<file path="src/rtl/nat_pkg.sv">
// nat_pkg: shared tuple layout, protocol constants and parser types for the NAT path
package nat_pkg;
   localparam int TUPLE_W   = 104;
   localparam int PROTO_LSB = 0;
   localparam int PROTO_W   = 8;
   localparam int DPORT_LSB = 8;
   localparam int SPORT_LSB = 24;
   localparam int PORT_W    = 16;
   localparam int DIP_LSB   = 40;
   localparam int SIP_LSB   = 72;
   localparam int IP_W      = 32;
   localparam logic [15:0] ETHERTYPE_IPV4 = 16'h0800;
   localparam logic [7:0]  PROTO_TCP      = 8'd6;
   localparam logic [7:0]  PROTO_UDP      = 8'd17;
   localparam logic [7:0]  IPV4_VER_IHL   = 8'h45;
   typedef enum logic {HDR, SKIP} parse_state_t;
   function automatic logic [7:0] lane(input logic [63:0] d, input int n);
      return d[8*n +: 8];
   endfunction
endpackage

</file>
<file path="src/rtl/tuple_extract_if.sv">
// tuple_extract_if: packet tap stream in, extracted tuple stream out
interface tuple_extract_if;
   logic [63:0]  s_tdata;
   logic [7:0]   s_tkeep;
   logic         s_tvalid;
   logic         s_tlast;
   logic [127:0] tuple_data;
   logic         tuple_valid;
   logic         tuple_ready;
   modport master (output s_tdata, s_tkeep, s_tvalid, s_tlast, tuple_ready,
                   input tuple_data, tuple_valid);
   modport slave (input s_tdata, s_tkeep, s_tvalid, s_tlast, tuple_ready,
                  output tuple_data, tuple_valid);
endinterface

</file>
<file path="src/rtl/tuple_fifo.sv">
// tuple_fifo: small synchronous FIFO holding extracted tuples; head reads as zero when empty
module tuple_fifo #(
   parameter int WIDTH = 104,
   parameter int DEPTH = 4
) (
   input  logic             clk,
   input  logic             reset,
   input  logic             push,
   input  logic [WIDTH-1:0] push_data,
   input  logic             pop,
   output logic [WIDTH-1:0] pop_data,
   output logic             full,
   output logic             empty
);
   localparam int AW = $clog2(DEPTH);
   logic [WIDTH-1:0] mem [DEPTH];
   logic [AW-1:0]    wr_ptr, rd_ptr;
   logic [AW:0]      count;
   logic             do_push, do_pop;
   assign do_pop   = pop && !empty;
   assign do_push  = push && (!full || do_pop);
   assign full     = count == (AW+1)'(DEPTH);
   assign empty    = count == '0;
   assign pop_data = empty ? '0 : mem[rd_ptr];
   // storage write; contents need no reset since empty masks the head
   always_ff @(posedge clk)
      if (do_push) mem[wr_ptr] <= push_data;
   // pointers wrap naturally because DEPTH is a power of two
   always_ff @(posedge clk) begin
      if (reset) begin
         wr_ptr <= '0;
         rd_ptr <= '0;
         count  <= '0;
      end else begin
         if (do_push) wr_ptr <= wr_ptr + 1'b1;
         if (do_pop) rd_ptr <= rd_ptr + 1'b1;
         count <= count + (AW+1)'(do_push) - (AW+1)'(do_pop);
      end
   end
endmodule

</file>
<file path="src/rtl/tuple_extract.sv">
// tuple_extract: passive tap parsing IPv4 TCP/UDP headers into 5-tuples for the connection table
module tuple_extract
   import nat_pkg::*;
#(
   parameter int FIFO_DEPTH = 4
) (
   input  logic         clk,
   input  logic         reset,
   tuple_extract_if.slave tif,
   output logic [31:0]  stat_pkts,
   output logic [31:0]  stat_tuples,
   output logic [31:0]  stat_skipped,
   output logic [31:0]  stat_dropped
);
   parse_state_t       state;
   logic [2:0]         beat_idx;
   logic [7:0]         proto_q;
   logic [31:0]        sip_q;
   logic [15:0]        dip_hi_q;
   logic [63:0]        d;
   logic               acc, in_hdr, last_hdr, keep_ok, field_ok, beat_ok, fail, push, pop, push_ok;
   logic               full, empty;
   logic [TUPLE_W-1:0] tuple_in, tuple_out;
   assign d        = tif.s_tdata;
   assign acc      = tif.s_tvalid;
   assign in_hdr   = state == HDR;
   assign last_hdr = beat_idx == 3'd4;
   // per-beat header checks: Ethertype/version on beat 1, protocol and unfragmented on beat 2
   always_comb begin
      keep_ok  = last_hdr ? &tif.s_tkeep[5:0] : &tif.s_tkeep;
      field_ok = (beat_idx == 3'd1) ? ({lane(d, 4), lane(d, 5)} == ETHERTYPE_IPV4 && lane(d, 6) == IPV4_VER_IHL) :
                 (beat_idx == 3'd2) ? ((lane(d, 7) == PROTO_TCP || lane(d, 7) == PROTO_UDP) &&
                                       d[37:32] == 6'd0 && d[47:40] == 8'd0) : 1'b1;
   end
   assign beat_ok  = keep_ok && field_ok;
   assign fail     = acc && in_hdr && (!beat_ok || (tif.s_tlast && !last_hdr));
   assign push     = acc && in_hdr && last_hdr && beat_ok;
   assign pop      = tif.tuple_valid && tif.tuple_ready;
   assign push_ok  = push && (!full || pop);
   assign tuple_in = {sip_q, dip_hi_q, lane(d, 0), lane(d, 1), lane(d, 2), lane(d, 3),
                      lane(d, 4), lane(d, 5), proto_q};
   // header walker: advance through beats 0..4, bail to SKIP on any failure, resync on tlast
   always_ff @(posedge clk) begin
      if (reset) begin
         state    <= HDR;
         beat_idx <= '0;
         proto_q  <= '0;
         sip_q    <= '0;
         dip_hi_q <= '0;
      end else if (acc) begin
         if (!in_hdr) begin
            if (tif.s_tlast) state <= HDR;
         end else if (fail || last_hdr) begin
            state    <= tif.s_tlast ? HDR : SKIP;
            beat_idx <= '0;
         end else begin
            beat_idx <= beat_idx + 3'd1;
         end
         if (in_hdr && beat_idx == 3'd2) proto_q <= lane(d, 7);
         if (in_hdr && beat_idx == 3'd3) begin
            sip_q    <= {lane(d, 2), lane(d, 3), lane(d, 4), lane(d, 5)};
            dip_hi_q <= {lane(d, 6), lane(d, 7)};
         end
      end
   end
   // event counters; a push lost to a full FIFO counts as dropped, not as a tuple
   always_ff @(posedge clk) begin
      if (reset) begin
         stat_pkts    <= '0;
         stat_tuples  <= '0;
         stat_skipped <= '0;
         stat_dropped <= '0;
      end else begin
         stat_pkts    <= stat_pkts + 32'(acc && tif.s_tlast);
         stat_tuples  <= stat_tuples + 32'(push_ok);
         stat_skipped <= stat_skipped + 32'(fail);
         stat_dropped <= stat_dropped + 32'(push && !push_ok);
      end
   end
   tuple_fifo #(.WIDTH(TUPLE_W), .DEPTH(FIFO_DEPTH)) u_fifo (
      .clk      (clk),
      .reset    (reset),
      .push     (push),
      .push_data(tuple_in),
      .pop      (pop),
      .pop_data (tuple_out),
      .full     (full),
      .empty    (empty)
   );
   assign tif.tuple_valid = !empty;
   assign tif.tuple_data  = {24'b0, tuple_out};
endmodule

</file>
<file path="src/flat_wrapper.sv">
// flat-port wrapper written by rule: the top's interface ports become plain ports
module tuple_extract_flat import nat_pkg::*;
#(
   parameter int FIFO_DEPTH = 4
)
  (clk, reset, stat_pkts, stat_tuples, stat_skipped, stat_dropped, tif_s_tdata, tif_s_tkeep, tif_s_tvalid, tif_s_tlast, tif_tuple_ready, tif_tuple_data, tif_tuple_valid);
  tuple_extract_if tif_i ();
  input  logic clk;
  input  logic reset;
  output logic [31:0] stat_pkts;
  output logic [31:0] stat_tuples;
  output logic [31:0] stat_skipped;
  output logic [31:0] stat_dropped;
  input wire logic [$bits(tif_i.s_tdata)-1:0] tif_s_tdata;
  input wire logic [$bits(tif_i.s_tkeep)-1:0] tif_s_tkeep;
  input wire logic [$bits(tif_i.s_tvalid)-1:0] tif_s_tvalid;
  input wire logic [$bits(tif_i.s_tlast)-1:0] tif_s_tlast;
  input wire logic [$bits(tif_i.tuple_ready)-1:0] tif_tuple_ready;
  output wire logic [$bits(tif_i.tuple_data)-1:0] tif_tuple_data;
  output wire logic [$bits(tif_i.tuple_valid)-1:0] tif_tuple_valid;
  assign tif_i.s_tdata = tif_s_tdata;
  assign tif_i.s_tkeep = tif_s_tkeep;
  assign tif_i.s_tvalid = tif_s_tvalid;
  assign tif_i.s_tlast = tif_s_tlast;
  assign tif_i.tuple_ready = tif_tuple_ready;
  assign tif_tuple_data = tif_i.tuple_data;
  assign tif_tuple_valid = tif_i.tuple_valid;
  tuple_extract #(.FIFO_DEPTH(FIFO_DEPTH)) u_core (.clk(clk), .reset(reset), .tif(tif_i), .stat_pkts(stat_pkts), .stat_tuples(stat_tuples), .stat_skipped(stat_skipped), .stat_dropped(stat_dropped));
endmodule
</file>
<file path="config.mk">
export PLATFORM = ihp-sg13g2
export DESIGN_NAME = tuple_extract_flat
export DESIGN_NICKNAME = d
export VERILOG_FILES = /design/src/rtl/nat_pkg.sv /design/src/rtl/tuple_extract_if.sv /design/src/rtl/tuple_fifo.sv /design/src/rtl/tuple_extract.sv /design/src/flat_wrapper.sv
export SDC_FILE = /design/constraint.sdc
export NUM_CORES = 1
export LEC_CHECK = 0
export ABC_AREA = 1
export BUFFER_PORTS_ARGS = -buffer_cell sg13g2_buf_2
export CAP_MARGIN = 20
export CORE_MARGIN = 22
export CORE_UTILIZATION = 55
export DETAILED_ROUTE_END_ITERATION = 10
export PLACE_DENSITY_LB_ADDON = 0.15
export SYNTH_ARGS = -nofsm -noshare
export SYNTH_HDL_FRONTEND = slang
export SYNTH_HIERARCHICAL = 1
export SYNTH_SLANG_ARGS = --single-unit
</file>
<file path="constraint.sdc">
create_clock -name clk -period 3.58 [get_ports clk]
set_input_delay 0.537 -clock clk [delete_from_list [all_inputs] [get_ports clk]]
set_output_delay 0.537 -clock clk [all_outputs]
set_load 0.02 [all_outputs]
</file>
# After elaboration in Yosys (flattened, before gate mapping)
# Memory sizes are Yosys's and may differ from the RTL's. A register that Yosys moved wholly into a read port is not among the register bits.
# Index checks and enable logic that the tools add are counted.
[classes] n_mux=12 reduce_logical=35 n_addsub=9 n_eq_ne=9 n_bitwise=1
[op_table] cell="adder 32 x 1 -> 32 bit" count=4
[op_table] cell="two-way mux 104 bit" count=1
[op_table] cell="logical AND 1 bit" count=17
[op_table] cell="== test 16 x 12 -> 1 bit (second input constant)" count=1
[op_table] cell="== test 8 x 3 -> 1 bit (second input constant)" count=1
[op_table] cell="== test 8 x 5 -> 1 bit (second input constant)" count=1
[op_table] cell="== test 8 x 7 -> 1 bit (second input constant)" count=1
[op_table] cell="zero test 8 bit" count=1
[op_table] cell="two-way mux 1 bit" count=8
[op_table] cell="AND reduction 8 bit" count=1
[op_table] cell="== test 3 x 2 -> 1 bit (second input constant)" count=2
[op_table] cell="== test 3 bit (second input constant)" count=2
[op_table] cell="zero test 6 bit" count=1
[op_table] cell="AND reduction 2 bit" count=3
[op_table] cell="AND reduction 6 bit" count=1
[op_table] cell="zero test 1 bit" count=5
[op_table] cell="logical OR 1 bit" count=5
[op_table] cell="adder 2 x 1 -> 2 bit (second input constant)" count=2
[op_table] cell="two-way mux 2 bit" count=2
[op_table] cell="adder 3 x 1 -> 3 bit" count=1
[op_table] cell="adder 3 x 1 -> 3 bit (second input constant)" count=1
[op_table] cell="== test 3 x 1 -> 1 bit (second input constant)" count=1
[op_table] cell="zero test 3 bit" count=1
[op_table] cell="two-way mux 3 bit" count=1
[op_table] cell="other kinds (2)" count=2
[totals] out_inout_bits=257 ram_bits=416 in_bits=77 mem_count=1 elab_cells=79 reg_bits=195
[memory_table] memory="u_core.u_fifo.mem" depth=4 word_bits=104 rd=1 rd_ports_with_merged_regs=1 write_ports=1 line="tuple_fifo.sv:16" rtl="logic [WIDTH-1:0] mem [DEPTH];"

# Longest topological paths before layout
# Gate-level depths: netlist (run 1).
[logic_depth] word_depth=13 depth_mapped=37 mapped_depth_nobuf=37

# Hierarchy
# Netlist (run 1), hierarchy kept.
[by_module_without_submodules] module="tuple_fifo" area_each_um2=38744.7 seq_area_each_um2=20820.2 n_inst=1 cells_per_inst=2324
[by_module_without_submodules] module="tuple_extract" area_each_um2=16140.9 seq_area_each_um2=9209.9 n_inst=1 cells_per_inst=1018

# Least setup slack after synthesis (run 1)
# Ideal clock, no wire load.
[synth_timing] kind="input-to-reg" start="in tif_s_tdata[36]" end="reg u_core.stat_tuples[30]" required_time_ns=3.461 stages=24 t_arrival_ns=2.897 setup_ns=0.119 path_slack_ns=0.564 path_buffers=0 path_cell_list="nor2_2 -> nand2_2 -> a21oi_1 -> nand2_2 -> nor2_2 -> nor2b_1 -> nor3_2 -> nand2_2 -> nor2_2 -> nand2_2 -> nor3_2 -> nand2_2 -> nor2b_2 -> nand2_2 -> nor3_2 -> nand4_1 -> nor3_2 -> nand4_1 -> nor3_2 -> nand4_1 -> nor3_2 -> nand2_2 -> nand2_2 -> nor2b_2"
[synth_between] elab_chain_len=9 elab_cells_between_ends=11 cone_classes="1 x add/sub; 1 x eq/ne; 2 x mux; 7 x reduce/logical"
[synth_lines] item="from (decl)" line="flat_wrapper.sv:14" rtl="input wire logic [$bits(tif_i.s_tdata)-1:0] tif_s_tdata;"
[synth_lines] item="zero test 6 bit" line="tuple_extract.sv:33" rtl="d[37:32] == 6'd0 && d[47:40] == 8'd0) : 1'b1;"
[synth_lines] item="logical AND 1 bit" line="tuple_extract.sv:32" rtl="(beat_idx == 3'd2) ? ((lane(d, 7) == PROTO_TCP || lane(d, 7) == PROTO_UDP) &&"
[synth_lines] item="logical AND 1 bit" line="tuple_extract.sv:33"
[synth_lines] item="two-way mux 1 bit" line="tuple_extract.sv:32"
[synth_lines] item="two-way mux 1 bit (*)" line="tuple_extract.sv:31" rtl="field_ok = (beat_idx == 3'd1) ? ({lane(d, 4), lane(d, 5)} == ETHERTYPE_IPV4 && lane(d, 6) == IPV4_VER_IHL) :"
[synth_lines] item="logical AND 1 bit (*)" line="tuple_extract.sv:35" rtl="assign beat_ok = keep_ok && field_ok;"
[synth_lines] item="logical AND 1 bit (*)" line="tuple_extract.sv:37" rtl="assign push = acc && in_hdr && last_hdr && beat_ok;"
[synth_lines] item="net u_core.push" line="tuple_extract.sv:21" rtl="logic acc, in_hdr, last_hdr, keep_ok, field_ok, beat_ok, fail, push, pop, push_ok;"
[synth_lines] item="logical AND 1 bit (*)" line="tuple_extract.sv:39" rtl="assign push_ok = push && (!full || pop);"
[synth_lines] item="adder 32 x 1 -> 32 bit (*)" line="tuple_extract.sv:75" rtl="stat_tuples <= stat_tuples + 32'(push_ok);"
[synth_lines] item="to (signal assigned)" line="tuple_extract.sv:75"
[synth_lines] item="to (decl)" line="tuple_extract.sv:11" rtl="output logic [31:0] stat_tuples,"
# Mark *: on every way through the listed nets, which the timed path passes. The rest lies on a longest branch.
# A chain may end at the register's enable or synchronous reset.

# Worst setup path after layout (run 1)
[layout_timing] start="in tif_s_tdata[49]" end="reg u_core.stat_skipped[29]"
[layout_between] elab_chain_len=8
[layout_lines] item="== test 8 x 7 -> 1 bit" line="tuple_extract.sv:31"
[layout_lines] item="logical AND 1 bit" line="tuple_extract.sv:31"
[layout_lines] item="two-way mux 1 bit" line="tuple_extract.sv:31"
[layout_lines] item="logical AND 1 bit" line="tuple_extract.sv:35"
[layout_lines] item="zero test 1 bit" line="tuple_extract.sv:36" rtl="assign fail = acc && in_hdr && (!beat_ok || (tif.s_tlast && !last_hdr));"
[layout_lines] item="logical OR 1 bit" line="tuple_extract.sv:36"
[layout_lines] item="logical AND 1 bit" line="tuple_extract.sv:36"
[layout_lines] item="adder 32 x 1 -> 32 bit" line="tuple_extract.sv:76" rtl="stat_skipped <= stat_skipped + 32'(fail);"
[layout_lines] item="to (signal assigned)" line="tuple_extract.sv:76"
[layout_lines] item="to (decl)" line="tuple_extract.sv:12" rtl="output logic [31:0] stat_skipped,"
# Every way passes these cells.

==> results of run 1 <==
==> how the worst min path moves through the flow <==
stage               depth (start not counted)                      start                         to
floorplan                                   2   u_core/u_fifo/mem[0][63]   u_core/u_fifo/mem[0][63]
global route                                2   u_core/u_fifo/mem[1][81]   u_core/u_fifo/mem[1][81]
CTS                                         2  u_core/u_fifo/mem[1][100]  u_core/u_fifo/mem[1][100]
detailed placement                          2   u_core/u_fifo/mem[0][84]   u_core/u_fifo/mem[0][84]
global placement                            2   u_core/u_fifo/mem[0][65]   u_core/u_fifo/mem[0][65]
finish                                      2   u_core/u_fifo/mem[0][95]   u_core/u_fifo/mem[0][95]
==> tightest hold or removal path: cells and delay by family (launching register included) <==
| kind | cells | cell delay, ns |
|---|---|---|
| AOI/OAI and AO/OA | 1 | 0.04 |
| and+or+nand+nor | 1 | 0.04 |
| DFF | 1 | 0.17 |
==> area by class of cell <==
cell class	instances	area (sq um)
inverters	384	2117
clock buffers	98	4424
multi-input cells	2105	19010
flip-flops and latches	613	30030
repair buffers	660	5463
tie cells	637	4623
fillers	4996	33270
==> layer usage <==
layer | share of wire (%) | global-route usage [%] | vias to the layer above | wire length (um)
Metal5 | 0.0018 | 0 | - | 2
Metal4 | 1.3 | 0 | 2 | 1430
Metal3 | 49 | 19.96 | 280 | 54280
Metal2 | 50 | 24.72 | 10430 | 55010
Metal1 | - | - | 12998 | -
==> state kept, by name, indices dropped and copies added (netlist names), named ones only <==
register,cells
u_core/state,1
u_core/u_fifo/wr_ptr,2
u_core/stat_tuples,32
u_core/stat_dropped,32
u_core/stat_skipped,32
u_core/u_fifo/mem,416
u_core/u_fifo/count,3
u_core/proto_q,8
u_core/beat_idx,3
u_core/stat_pkts,32
u_core/sip_q,32
u_core/dip_hi_q,16
u_core/u_fifo/rd_ptr,2
==> power by group through the flow <==
stage / Sequential, uW / Clock, uW / Combinational, uW
after floorplan: 9370 / 0 / 142
after global placement: 9370 / 0 / 224
after detailed placement: 9370 / 0 / 224
after CTS: 9290 / 6020 / 225
after global routing: 9290 / 6270 / 271
final: 9290 / 5970 / 239
==> per-stage QoR <==
| step | std cells | setup TNS [ns] | power, uW | hold slack, ns | setup WS [ns] |
|---|---|---|---|---|---|
| 2_1_floorplan | 3976 | 0 | 9510 | 0.2646 | 0.5642 |
| 5_1_grt | 4497 | 0 | 15830 | 0.2932 | 0.02092 |
| 3_3_place_gp | 4398 | 0 | 9591 | 0.2743 | 0.01543 |
| 3_5_place_dp | 4398 | -0.3489 | 9591 | 0.2784 | -0.07071 |
| 6_report | 4497 | 0 | 15500 | 0.2842 | 0.4072 |
| 4_1_cts | 4496 | 0 | 15540 | 0.2863 | 0.3046 |
==> placed cells by master (no fill, tap or decap) <==
cell      instances
nor2b_1          25
xnor2_1           3
nand2_2         221
inv_2             6
nor3_2           13
inv_4             3
and4_1            1
or2_2             1
buf_16           97
nand3_1         122
buf_4             9
nand2_1         297
o21ai_1         587
tiehi           613
and3_1            5
nor2_2           14
or2_1             2
nor3_1          127
nor2b_2          21
buf_2           326
a21oi_2           3
nor4_1            3
buf_8             2
nor4_2            1
nand4_1          16
inv_1           375
xor2_1            1
nand2b_1        214
tielo            24
a221oi_1          1
nor2_1          142
buf_1           324
a21oi_1         281
and2_1            4
dfrbpq_1        613
==> repair_timing <==
item	in CTS	in global routing
setup buffers	0	1
endpoints found under the setup margin	0	6
resized for setup	0	2
==> kinds of logic (layout without fill, tap and decap cells) <==
| group | count (synthesis) | count (layout) | synth area share (%) |
|---|---|---|---|
| AOI/OAI and AO/OA | 872 | 872 | 14.45 |
| xor gates and xnor gates | 4 | 4 | 0.1058 |
| buffers and inverters | 621 | 1142 | 10.62 |
| DFF | 613 | 613 | 54.71 |
| other | 3 | 637 | 0.03967 |
| and+or+nand+nor | 1229 | 1229 | 20.07 |
==> metrics.txt, run 1 <==
sequential share of power 60.0%; clock tree sinks 613; 1st-iter DRT viols 1,029; vias 23.71k; r2r setup slk 0.50 ns; GPL Wtd Cong 0.5628; CTS tree built; CP delay by family, top simple AND/OR/NAND/NOR gates; crit path capture u_core/stat_skipped[29]; post-route DRC violation count 0; fin crit share about nine tenths; CP Data Required Time between 3 and 4 ns; FF-to-FF path depth 32; I/O Buffers 309; Synthesis Warnings 5; first-pass detailed-route iteration total 4; fin util 66.37%; CTS Hold Bufs 0; antenna violations before repair 0; Gate power share 1.5%; max-fanout violation count 1; Post-Syn Area 54,890 sq um; # diodes 0; leakage dissipation 2.420 uW; cell mode on critical path nand2_2; FF-to-FF End u_core/stat_skipped[29]; Finished Cell Area 65,670 sq um; cell taking the most area after synthesis dfrbpq_1; Worst VDD drop 19,340 uV; Max Clk Rate around 320 MHz; sequential share of the synthesized area 54.71%; Crit path arrival time 3.38 ns; post-synth top area share 54.71%; Worst setup startpoint tif_s_tdata[49]; Clock power frac between 30% and 40%; Vias per Instance ~5.3; switching share of total power 14.27%; FF+latch count, synth around 610; Avg WL per Cell ~25 um; P per Cell Area 236.1 nW/um^2; maximum clock path buffer count 3; cells after synthesis 3,342; final WL 110,700 um; RSZ-0062 raised after global routing no; Post-DRT Antenna Nets 0; grt ovf 0; slowest cell on the critical path nor3_2; count leader, synth dfrbpq_1; Final #Nets 4,572; crit path max fanout 5; worst-skew pair later-pin latency 0.34 ns; most used flip-flop cell after synthesis dfrbpq_1; failing checks fanout limit; WP depth 39; total of max-cap violations 0; Root Driver buf_16; Worst setup SP type input port; Worst-path clk slew 0.02 ns; Total Routing Usage GR 11.07%; layout cell share with drive strength beyond 1 15.94%; critical path type input port to flip-flop; Slew @ Worst Pin 0.3932 ns; H-tree depth 4; internal power 13,290 uW; Synth cell types 35; largest cells by area after synthesis dfrbpq_1 (55%), o21ai_1 (9.7%), a21oi_1 (4.6%); CTS Buf Count 94; CP bufs+invs 8; IO Count about 330; Layout Skew between 0.009 and 0.01 ns; final number of setup-violating endpoints 0; HPWL Detailed 88,380 um; largest net degree at the start of global routing 17; Critical Path End Type flip-flop; dpl cell area 61,230 sq um; vias in the first global route roughly 25k; synth cell count leaders dfrbpq_1 (613), o21ai_1 (587), inv_1 (375); R2R Path Start u_core/beat_idx[0]; Die ar. between 100,000 and 150,000 sq um; slowest stage delay, CP 0.15 ns; Die Ht 359.9 um; core box area 98,940 sq um; Area growth, synth to finish 19.65%; Max-slew headroom 84.32%; syn avg cell area ~16 sq um; Worst Hold Class flip-flop to flip-flop; sw power 2213 uW; Die Width between 300 and 400 um; Fin. Hold Viols 0; Max Slew Vio Count 0; status finished, violations left; Tmin final 3.173 ns; Rows 83; tapcell count 0; global-route wire length before repair 167,800 um; Starting Density 55.47%
No activity file was read; power rests on OpenSTA's default activity.
==> inputs of run 2 (changes only) <==
--- a/config.mk
+++ b/config.mk
@@ -6,5 +6,4 @@
 export NUM_CORES = 1
 export LEC_CHECK = 0
-export ABC_AREA = 1
 export BUFFER_PORTS_ARGS = -buffer_cell sg13g2_buf_2
 export CAP_MARGIN = 20
==> constraint.sdc (replaced) <==
create_clock -name clk -period 3.58 [get_ports clk]
set_input_delay 0.537 -clock clk [delete_from_list [all_inputs] [get_ports clk]]
set_output_delay 0.537 -clock clk [all_outputs]
set_load 0.1 [all_outputs]
==> metrics.txt, run 2 <==
status finished, violations left; failing checks fanout limit; cells after synthesis 2,186; Final #Nets 3,316; P per Cell Area 245.5 nW/um^2; GRT busiest layer Metal2; cell taking the most area after synthesis dfrbpq_1; critical path type flip-flop to output port; CTS Hold Bufs 0; CP delay by family, top buffers and inverters; RSZ-0062 raised after global routing no; Hold Path Depth 1; CP Data Required Time just over 3 ns; Die ar. 124,400 sq um; worst setup margin 0.7231 ns; vias 18.01k; # diodes 0; vias in the first global route approximately 20k; worst-skew pair later-pin latency 0.35 ns; Synth cell types 40; Die Ht 352.7 um; first-pass detailed-route iteration total 5; global-route wire length before repair 148,000 um; Rows a little over 80; Total Routing Usage GR 10.21%; Metal4 Wirelength 758 um; 1st-iter DRT viols 713; grt Metal3 use 18.35%; Critical Path, Cell by Cell nor3_1 > buf_1 > buf_1 > buf_1 > buf_1 > nor2b_1 > buf_2; Worst VDD drop 12,610 uV; Biggest register u_core/u_fifo/mem; slowest cell on the critical path nor3_1; Critical Path End Type output port; fin crit share 79.80%; r2r setup slk 1.03 ns; Fin. Hold Viols 0; Compound-Gate Fraction of Synth Area 1.527%; Post-Syn Area 52,400 sq um; H-tree depth 4; FF+latch count, synth 613; Synthesis Warnings 5; crit path max fanout 8; Worst-path clk slew 0.02 ns; CTS tree built; Max Clk Rate 350.0 MHz; antenna violations before repair 0; max reg flops around 420; post-synth top area share 57.31%; post-synthesis xor/xnor area fraction 3.518%; Die Width roughly 350 um; Tmin final 2.857 ns; synth cell count leaders dfrbpq_1 (613), mux2_1 (419), nand2_1 (165); FF-to-FF path depth 10; post-route DRC violation count 0; Metal2 Track Usage GR 22.85%; Avg WL per Cell 30.11 um; count leader, synth dfrbpq_1; max-fanout violation count 1; post-CTS setup buffers 0; final number of setup-violating endpoints 0; core box area 94,350 sq um; Layout Skew between 0.02 and 0.025 ns; IO Count 334; largest cells by area after synthesis dfrbpq_1 (57%), mux2_1 (15%), mux4_1 (7.6%); Max Slew Vio Count 0; GRT Metal4 Usage 0%; Post-DRT Antenna Nets 0; maximum clock path buffer count 3; mux cell area share after synthesis 22.07%; clock tree sinks 613; Setup WS pre-CTS 0.6318 ns; tapcell count 0; CP bufs+invs 5; simple-gate share of the synthesized area between 10% and 20%; most used flip-flop cell after synthesis dfrbpq_1; Area growth, synth to finish 20.59%; largest net degree at the start of global routing 17; HPWL Detailed between 70,000 and 80,000 um; final WL 97,580 um; Max-slew headroom about 77%; WP depth 7; Crit path arrival time 2.32 ns; cell mode on critical path buf_1; CTS resizes 0; Worst setup SP type flip-flop; total of max-cap violations 0; syn avg cell area 23.97 sq um; WL Metal2 48,100 um; WL Metal3 48,720 um; Root Driver buf_16; leakage dissipation 2.352 uW; total negative setup slack 0 ns; layout cell share with drive strength beyond 1 a little over an eighth; grt ovf 0; sequential share of the synthesized area 57.31%; Slew @ Worst Pin 0.5818 ns; I/O Buffers approximately 310; Worst Hold Class flip-flop to flip-flop; GPL Wtd Cong 0.5677; Starting Density 55.53%; most frequent cells in the layout dfrbpq_1 (613), tiehi (613), mux2_1 (419), buf_2 (324), buf_1 (170); slowest stage delay, CP 0.42 ns; largest family of logic cells by synthesized area multiplexers; CTS Buf Count 94; Vias per Instance 5.558
==> run 2: cell count changes after synthesis, sizes merged, moves of 79 or more <==
cell	change
nand3	-85
nor2b	+79
mux2	+419
nand2b	-206
mux4	+104
o21ai	-578
a21oi	-213
nor3	-116
inv	-351
nand2	-352
==> run 2: cell families after synthesis <==
group           after synthesis
buf+inv                     207
mux                         523
compound gates               86
flops                       613
xor+xnor                    127
other cells                   3
simple gates                627
==> run 2: final cells by class <==
| class | instances | area, sq um |
|---|---|---|
| fill | 4218 | 31170 |
| timing repair buffer | 497 | 4217 |
| clock buffer | 98 | 4424 |
| inverter | 33 | 179.6 |
| sequential | 613 | 30030 |
| multi-input combinational | 1363 | 19710 |
| tie | 637 | 4623 |
==> run 2: metal layers <==
layer   vias to the layer above  share of wire [%]
Metal1                     9706                  -
Metal4                        0               0.78
Metal5                        -                  0
Metal2                     8170                 49
Metal3                      136                 50
==> run 2: path summary, 6_finish.rpt <==
| check | end | start |
|---|---|---|
| hold / removal | u_core/u_fifo/mem[1][45] | u_core/u_fifo/mem[1][45] |
| hold reg to reg | u_core/u_fifo/mem[1][45] | u_core/u_fifo/mem[1][45] |
| setup / recovery | tif_tuple_data[80] | u_core/u_fifo/count[2] |
| setup reg to reg | u_core/u_fifo/mem[0][74] | u_core/u_fifo/count[2] |
==> run 2: where the power goes <==
part	total, uW	switching [uW]	internal, uW
combinational	247	210	36.7
sequential	9290	4.49	9290
clock	5970	2010	3950
==> run 2: metrics by stage <==
step	util, %	hold slack (ns)	total power, uW	area [sq um]	instances
after floorplan	-	0.2695	9530	57000	2820
after global placement	62.28	0.2781	9597	58760	3143
after detailed placement	62.28	0.3077	9600	58760	3143
after CTS	66.97	0.3144	15550	63180	3241
after global routing	66.97	0.2616	15840	63180	3241
final	66.97	0.3134	15510	63180	3241
==> run 2: worst register-to-register path: stages (launching register included) <==
cell	delay [ns]
dfrbpq_1	0.24
nor3_1	0.43
nand2b_1	0.23
inv_1	0.15
nand2b_2	0.14
o21ai_1	0.16
nand3b_1	0.19
buf_1	0.22
buf_1	0.18
buf_1	0.26
mux2_1	0.23
==> inputs of run 3 (changes only) <==
clock period = 2.9 ns   (was 3.58 ns; I/O delays follow)
==> metrics.txt, run 3 (same netlist as run 2, synthesis figures left out) <==
maximum clock path buffer count 3; 1st-iter DRT viols 669; Die Ht around 350 um; final WL roughly 96,000 um; leakage dissipation 2.338 uW; I/O Buffers ~310; sequential share of power 60.0%; fin util 67.45%; final number of setup-violating endpoints 0; Tmin final 2.584 ns; sw power 2739 uW; Fin. Hold Viols 0; CP Data Required Time 2.47 ns; post-route DRC violation count 0; hold_sp tif_s_tdata[48]; CTS Buf Count between 90 and 100; Final #Nets between 3k and 4k; FF-to-FF End u_core/u_fifo/mem[0][78]; RSZ-0062 raised after global routing no; post-CTS setup buffers 0; Biggest register u_core/u_fifo/mem; max reg flops 416; dpl cell area 59,210 sq um; vias 17.99k; # diodes 0; Root Driver buf_16; WHS Endpoint u_core/dip_hi_q[8]; total negative setup slack 0 ns; CTS Hold Bufs 0; crit path max fanout 8; internal power 16,390 uW; Post-DRT Antenna Nets 0; r2r setup slk 0.61 ns; Crit path arrival time 2.15 ns; HPWL Detailed 74,940 um; PnR Total Power 19,140 uW; layout cell share with drive strength beyond 1 between 10% and 20%; Hold Path Depth 3; total of max-cap violations 0; Die ar. 124,400 sq um; Worst setup SP type flip-flop; Fill cells 4,186; antenna violations before repair 0; vias in the first global route 20.14k; fin crit share 89.09%; Slew @ Worst Pin 0.6736 ns; failing checks fanout limit; worst-skew pair later-pin latency 0.34 ns; status finished, violations left; largest net degree at the start of global routing 17; Rows 81; CTS resizes 1; Worst Hold Class input port to flip-flop; tapcell count 0; switching share of total power between 10% and 20%; core box area 94,350 sq um; CTS tree built; FF-to-FF path depth 9; Worst-path clk slew 0.02 ns; Die Width 352.7 um; Max-slew headroom 73.14%; P per Cell Area 300.7 nW/um^2; Finished Cell Area 63,640 sq um; Max Slew Vio Count 0; clock tree sinks slightly above 600; GPL Wtd Cong around 0.56; Layout Skew slightly above 0.009 ns; global-route wire length before repair 145,200 um; max-fanout violation count 1; Clock power frac 38.5%; Area growth, synth to finish 21.45%; H-tree depth 4; Worst VDD drop approximately 7800 uV; Avg WL per Cell 29.48 um; critical path type flip-flop to output port; Vias per Instance 5.535; IO Count 334; Starting Density a little under three fifths; R2R Path Start u_core/u_fifo/count[2]; Max Clk Rate 387.1 MHz; Critical Path End Type output port; grt ovf 0; most frequent cells in the layout dfrbpq_1 (613), tiehi (613), mux2_1 (419), buf_2 (333), nand2_1 (165); Gate power share 1.6%; Total Routing Usage GR 9.987%; first-pass detailed-route iteration total 4
run 3: worst max-delay path: stages (launching register included):
cell and delay [ns]:
dfrbpq_1 0.24, nor3_2 0.33, buf_1 0.28, buf_1 0.22
buf_1 0.24, buf_1 0.22, nor2b_1 0.07, buf_2 0.20
run 3: power by group through the flow:
stage,sequential [uW],combinational (uW),clock (uW)
global placement,11600,287,0
finish,11500,304,7360
global route,11500,341,7740
detailed placement,11600,289,0
CTS,11500,290,7430
floorplan,11600,187,0
run 3: cell type report:
| class | count | area (sq um) | area share (%) |
|---|---|---|---|
| Clock buffer | 98 | 4424 | 6.951 |
| Sequential cell | 613 | 30030 | 47.19 |
| Timing Repair Buffer | 506 | 4661 | 7.325 |
| Tie cell | 637 | 4623 | 7.265 |
| Inverter | 33 | 179.6 | 0.2823 |
| Multi-Input combinational cell | 1363 | 19720 | 30.99 |
run 3: worst max-delay path by stage:
| stage | startpoint | to | slack, ns | depth (start not counted) |
|---|---|---|---|---|
| after global placement | u_core/u_fifo/count[2] | tif_tuple_data[54] | 0.32 | 7 |
| after global routing | u_core/u_fifo/count[2] | tif_tuple_data[1] | 0.06 | 7 |
| after detailed placement | u_core/u_fifo/count[2] | u_core/u_fifo/mem[0][22] | 0.32 | 9 |
| after floorplan | u_core/stat_skipped[2] | u_core/stat_skipped[28] | 0.98 | 8 |
| after CTS | u_core/u_fifo/count[2] | tif_tuple_data[62] | 0.21 | 7 |
| final | u_core/u_fifo/count[2] | tif_tuple_data[2] | 0.32 | 7 |
run 3: layer usage:
layer / global-route usage, % / vias up / wire length [um]
Metal1: - / 9720 / -
Metal2: 22.15 / 8142 / 47630
Metal3: 18.12 / 127 / 47540
Metal4: 0 / 0 / 634
Metal5: 0 / - / 0
run 3: per-stage QoR:
stage	cells	worst slack (ns)	hold slack (ns)
after floorplan	2820	0.9844	0.2695
after global placement	3152	0.3190	0.2813
after detailed placement	3152	0.3171	0.2965
after CTS	3250	0.2069	0.2317
after global routing	3250	0.05651	0.2398
final	3250	0.3164	0.2833
